[config.mk]
export PLATFORM = ihp-sg13g2
export DESIGN_NAME = trigger_ctrl
export DESIGN_NICKNAME = d
export VERILOG_FILES = /design/src/rtl/trigger_ctrl.sv
export SDC_FILE = /design/constraint.sdc
export NUM_CORES = 1
export LEC_CHECK = 0
export BUFFER_PORTS_ARGS = -buffer_cell sg13g2_buf_4
export CORE_UTILIZATION = 54
export CTS_BUF_LIST = sg13g2_buf_8
export DETAILED_ROUTE_END_ITERATION = 7
export HOLD_SLACK_MARGIN = 0.12
export PLACE_DENSITY = 0.91
export SYNTH_ARGS = -nofsm -noshare
export SYNTH_HDL_FRONTEND = slang
export SYNTH_SLANG_ARGS = --single-unit
[constraint.sdc]
create_clock -name clk_i -period 2.5 [get_ports clk_i]
set_input_delay 0.25 -clock clk_i [delete_from_list [all_inputs] [get_ports clk_i]]
set_output_delay 0.25 -clock clk_i [all_outputs]
set_load 0.01 [all_outputs]
[src/rtl/trigger_ctrl.sv]
// Threshold trigger and post-trigger capture controller feeding the acquisition FIFO.
// Optional macro TRIG_AUTO_EN compiles in the auto-mode timeout and forced trigger.
module trigger_ctrl #(
  parameter int DATA_SIZE    = 12,
  parameter int ADDR_SIZE    = 8,
  parameter int AUTO_TIMEOUT = 1024
) (
  input  logic                 clk_i,
  input  logic                 rst_i,
  input  logic [DATA_SIZE-1:0] sample_data_i,
  input  logic                 sample_valid_i,
  input  logic [DATA_SIZE-1:0] threshold_i,
  input  logic [DATA_SIZE-1:0] hysteresis_i,
  input  logic [1:0]           edge_sel_i,
  input  logic [1:0]           mode_i,
  input  logic [ADDR_SIZE:0]   post_count_i,
  input  logic                 arm_i,
  input  logic                 fifo_empty_i,
  output logic [DATA_SIZE-1:0] data_o,
  output logic                 w_en_o,
  output logic                 trigger_o,
  output logic                 done_o,
  output logic [1:0]           state_o
);

  typedef enum logic [1:0] {
    IDLE    = 2'd0,
    ARMED   = 2'd1,
    CAPTURE = 2'd2
  } state_t;

  state_t                 state_q, state_d;
  logic                   above_q, above_d;
  logic                   empty_meta_q, empty_s_q;
  logic [ADDR_SIZE-1:0]   cnt_q, cnt_d;
  logic [DATA_SIZE-1:0]   data_q, data_d;
  logic                   w_en_q, w_en_d;
  logic                   trigger_q, trigger_d;
  logic                   done_q, done_d;
  logic [DATA_SIZE-1:0]   lower_bound;
  logic [ADDR_SIZE:0]     post_m1;
  logic [ADDR_SIZE-1:0]   eff_m1;
  logic                   rise, fall, qualify, force_trig;
  state_t                 after_done;

  // Saturating lower edge of the hysteresis band; 0 means the tracker can never clear.
  always_comb begin
    lower_bound = (hysteresis_i >= threshold_i) ? '0 : threshold_i - hysteresis_i;
    above_d     = above_q;
    if (sample_valid_i) begin
      if (sample_data_i >= threshold_i)      above_d = 1'b1;
      else if (sample_data_i < lower_bound)  above_d = 1'b0;
    end
    rise = above_d & ~above_q;
    fall = ~above_d & above_q;
    case (edge_sel_i)
      2'b00:   qualify = rise;
      2'b01:   qualify = fall;
      2'b10:   qualify = rise | fall;
      default: qualify = 1'b0;
    endcase
  end

  // Remaining writes after the trigger sample: post_count clamped to [1, depth], minus one.
  always_comb begin
    post_m1 = post_count_i - 1'b1;
    if (post_count_i == '0)
      eff_m1 = '0;
    else if (post_count_i[ADDR_SIZE] && (post_count_i[ADDR_SIZE-1:0] != '0))
      eff_m1 = '1;
    else
      eff_m1 = post_m1[ADDR_SIZE-1:0];
  end

`ifdef TRIG_AUTO_EN
  localparam int TMO_W = $clog2(AUTO_TIMEOUT + 1);
  logic [TMO_W-1:0] tmo_q, tmo_d;

  always_comb begin
    tmo_d = tmo_q;
    if (state_q != ARMED)
      tmo_d = '0;
    else if (empty_s_q && (tmo_q != TMO_W'(AUTO_TIMEOUT)))
      tmo_d = tmo_q + 1'b1;
  end

  always_ff @(posedge clk_i or negedge rst_i) begin
    if (!rst_i) tmo_q <= '0;
    else        tmo_q <= tmo_d;
  end

  assign force_trig = (mode_i == 2'b10) && (tmo_q == TMO_W'(AUTO_TIMEOUT));
`else
  assign force_trig = 1'b0;
`endif

  assign after_done = (mode_i == 2'b01) ? IDLE : ARMED;

  always_comb begin
    state_d   = state_q;
    cnt_d     = cnt_q;
    data_d    = data_q;
    w_en_d    = 1'b0;
    trigger_d = 1'b0;
    done_d    = 1'b0;
    case (state_q)
      IDLE: begin
        if (arm_i) state_d = ARMED;
      end
      ARMED: begin
        if (sample_valid_i && empty_s_q && (qualify || force_trig)) begin
          w_en_d    = 1'b1;
          trigger_d = 1'b1;
          data_d    = sample_data_i;
          cnt_d     = eff_m1;
          if (eff_m1 == '0) begin
            done_d  = 1'b1;
            state_d = after_done;
          end else begin
            state_d = CAPTURE;
          end
        end
      end
      CAPTURE: begin
        if (sample_valid_i) begin
          w_en_d = 1'b1;
          data_d = sample_data_i;
          cnt_d  = cnt_q - 1'b1;
          if (cnt_q == ADDR_SIZE'(1)) begin
            done_d  = 1'b1;
            state_d = after_done;
          end
        end
      end
      default: state_d = IDLE;
    endcase
  end

  always_ff @(posedge clk_i or negedge rst_i) begin
    if (!rst_i) begin
      state_q      <= IDLE;
      above_q      <= 1'b0;
      empty_meta_q <= 1'b0;
      empty_s_q    <= 1'b0;
      cnt_q        <= '0;
      data_q       <= '0;
      w_en_q       <= 1'b0;
      trigger_q    <= 1'b0;
      done_q       <= 1'b0;
    end else begin
      state_q      <= state_d;
      above_q      <= above_d;
      empty_meta_q <= fifo_empty_i;
      empty_s_q    <= empty_meta_q;
      cnt_q        <= cnt_d;
      data_q       <= data_d;
      w_en_q       <= w_en_d;
      trigger_q    <= trigger_d;
      done_q       <= done_d;
    end
  end

  assign data_o    = data_q;
  assign w_en_o    = w_en_q;
  assign trigger_o = trigger_q;
  assign done_o    = done_q;
  assign state_o   = state_q;

endmodule

==> summary.md <==
| Metric | Value |
|---|---|
| Top delay family on crit path | compound AO/OA/AOI/OAI gates |
| Num tapcells | 0 |
| Reg-to-reg slack, setup | 1.11 ns |
| Post-route DRC | 0 |
| Endpoint type of the worst setup path | flip-flop |
| Row count | 23 |
| CTS Sinks | 28 |
| Avg WL per Cell | around 23 um |
| Main combinational cell family by area after synthesis | simple AND/OR/NAND/NOR gates |
| Detailed placement HPWL | 8400 um |
| Remaining Overflow, GRT | 0 |
| HP Start | fifo_empty_i |
| CTS tree | built |
| Power Density | 289 nW/um^2 |
| Antenna Violating Nets Remaining | 0 |
| Most common cell after layout, fill and taps aside | buf_4 |
| Data required time at the worst endpoint | 2.52 ns |
| Setup TNS | 0 ns |
| Reg-to-Reg End | data_o[5] |
| I/O Pins | 71 |
| Max-fanout violation count | 0 |
| Synth warn | 1 |
| Post-synthesis simple-gate area fraction | 30.0% |
| CP Buf/Inv Count | 2 |
| Die Y-Extent | 126 um |
| DR iter-0 viols | 128 |
| R2R depth | 8 |
| DIE WIDTH | about 130 um |
| Top-area cell type share of the netlist area | 30.8% |
| Synthesis-to-finish area growth | 26.6% |
| Max-slew headroom | 90.2% |
| Final worst path period share | 89.7% |
| Clock Tree Buf Depth | 2 |
| CTS root buf | buf_8 |
| Ant. Diodes | 0 |
| Top cell type by total area after synthesis | dfrbpq_1 |
| PortBufs | 70 |
| RSZ-0062 raised after global routing | no |
| Global-route wire length before repair | 16200 um |
| Top cells by area, synth | dfrbpq_1 (31%), o21ai_1 (9.8%), nor2_1 (4.4%) |
| Crit path max fanout | 8 |
| Final nets | slightly below 500 |
| Critical Path Max Stage Delay | 0.25 ns |
| Slowest-stage cell, CP | or4_1 |
| Largest net degree at the start of global routing | 9 |
| Hold endpoint | empty_meta_q |
| Num CTS Buffers | 5 |
| Clk_skew | 0.00379 ns |
| Mux cell area share after synthesis | 4.23% |
| Initial antenna violation count | 0 |
| Mean Syn Cell Area | 12.9 um^2 |
| Aggregate global-route resource usage | 8.77% |
| Fmax | between 400 and 500 MHz |
| Finish-stage setup viols | 0 |
| Starting Density | 56.8% |
| R2R Path Start | above_q |
| Die footprint | roughly 16000 um^2 |
| Post-synthesis sequential area ratio | 30.8% |
| Fill cells | between 300 and 400 |
| Cts hold-fix bufs | 0 |
| CP Launch Type | input pin |
| Clock slew at reported path FFs | 0.03 ns |
| Finished Layout Cells | 429 |
| Detailed-route via count | between 2000 and 3000 |
| Routed WL | 9890 um |
| Area fraction in compound gates after synthesis | 23.1% |
| Hold depth | 1 |
| Vias in the first global route | 2660 |
| Worst-Margin Slew | 0.246 ns |
| Final Max Slew Viols | 0 |
| Leak | approximately 180 nW |
| XOR/XNOR Fraction of Synth Area | approximately 7% |
| Worst vdd ir | between 2000 and 3000 uV |
| Metal4 WL post-DR | 464 um |
| Gate Count Post-Synth | 345 |
| Skew-Pair Late Insertion Delay | 0.14 ns |
| RePlAce Congestion | 0.520 |
| Arrival @ worst endpoint | 2.27 ns |
| Final Hold Viols | 0 |
| Critical path, cell by cell | buf_4, xor2_1, or4_1, a221oi_1, a21o_2, a21o_1, xnor2_1, o21ai_1, a221oi_1, a221oi_1, a21oi_2, buf_1, mux2_1 |
| Metal3 routed WL | 4410 um |
| Flops & latches, synth | 28 |
| Mapped Area | 4460 um^2 |
| Critical path type | in2reg |
| Distinct cells, synth | 31 |
| Post-Syn Nets | 399 |
| Status | complete, no violations |
| Dpl cells | around 420 |
| Min-Delay Path Class | in2reg |
| Core area | between 7000 and 8000 um^2 |
| Fraction of layout cells with a size suffix above 1 | 20.5% |
| Minimum clock period | between 2 and 2.5 ns |
| Drt pass-1 iters | 4 |
| Routed vias/inst | 6.39 |
| CP most frequent cell | a221oi_1 |
| Most frequent cells in the layout | buf_4 (70), o21ai_1 (48), inv_1 (30) |
| WL Metal2 | 5020 um |
| Max cap viols | 0 |
| H-tree Lvls | 2 |
area by class of cell:
cell class                 instances  area, um^2  area share, %
multi-input combinational        281        2860           50.7
sequential                        28        1370           24.3
timing repair buffer              84        1120           19.8
inverter                          31         174           3.09
clock buffer                       5         118           2.09
report_power, final:
part | switching [W] | internal (W)
Clock | 0.0000990 | 0.000148
Combinational | 0.000225 | 0.000270
Sequential | 0.0000743 | 0.000813
what timing repair did:
action / in CTS / in global routing
endpoints found under the hold margin: 0 / 0
setup buffers: 0 / 5
endpoints found under the setup margin: 0 / 10
gates resized for setup: 0 / 0
worst max path at each step:
stage                               from         to  slack, ns  cells past startpoint
after floorplan           threshold_i[4]   cnt_q[5]       0.45                     12
after global placement    threshold_i[4]   cnt_q[3]       0.11                     13
after detailed placement  threshold_i[4]  data_o[5]       0.09                     13
after CTS                 threshold_i[4]  data_o[5]       0.23                     13
after global routing      threshold_i[4]  data_o[5]       0.02                     13
final                     threshold_i[4]  data_o[5]       0.26                     13
cell usage after synthesis:
master    count
nor3_1       14
mux2_2        4
nand2_1      26
a22oi_1       9
a21o_2        2
and2_1        7
nand3_1      11
nor2b_2       3
a21o_1        8
a21oi_1      18
o21ai_1      48
nor4_1        4
nand3b_1      1
xor2_1       13
nand2b_1     20
a221oi_1     13
a21oi_2       1
buf_8         1
buf_1         4
dfrbpq_1     28
nor2b_1      17
mux2_1        6
xnor2_1       8
inv_4         1
nand4_1       6
nor2_1       27
or4_1         3
or2_1         8
inv_1        30
and3_2        1
or3_1         3
routing by layer:
| metal | part of all wire [%] | global-route usage (%) | up-vias |
|---|---|---|---|
| Metal1 | - | - | 1406 |
| Metal2 | 51 | 22.1 | 1236 |
| Metal3 | 45 | 13.8 | 100 |
| Metal4 | 4.7 | 0.270 | 0 |
| Metal5 | 0 | 0 | - |
worst reg2reg max path, stage by stage, from the launching register on:
cell      delay, ns
dfrbpq_1       0.19
nor2_1         0.07
nand3_1        0.10
o21ai_1        0.17
and2_1         0.16
a21o_1         0.13
a21oi_2        0.07
buf_1          0.21
mux2_1         0.18
kinds of logic after synthesis:
kind of cell | Yosys count
buf+inv | 36
xor+xnor | 21
simple gates | 151
flops | 28
compound gates | 99
mux | 10
state kept, by name, summed over array words and instances, names as in the netlist:
register      cells
data_o           12
cnt_q             8
state_o           2
above_q           1
done_o            1
empty_meta_q      1
empty_s_q         1
trigger_o         1
w_en_o            1
metrics by stage:
step	cell area, um^2	power, W	util (%)	hold slack (ns)	setup WS (ns)
2_1_floorplan	4460	0.00113	-	0.184	0.447
3_3_place_gp	5490	0.00136	70.0	0.185	0.107
3_5_place_dp	5490	0.00138	70.0	0.189	0.0850
4_1_cts	5610	0.00163	71.5	0.188	0.230
5_1_grt	5640	0.00171	71.9	0.181	0.0224
6_report	5640	0.00163	71.9	0.194	0.257
Power figures use the tool's default switching activity.
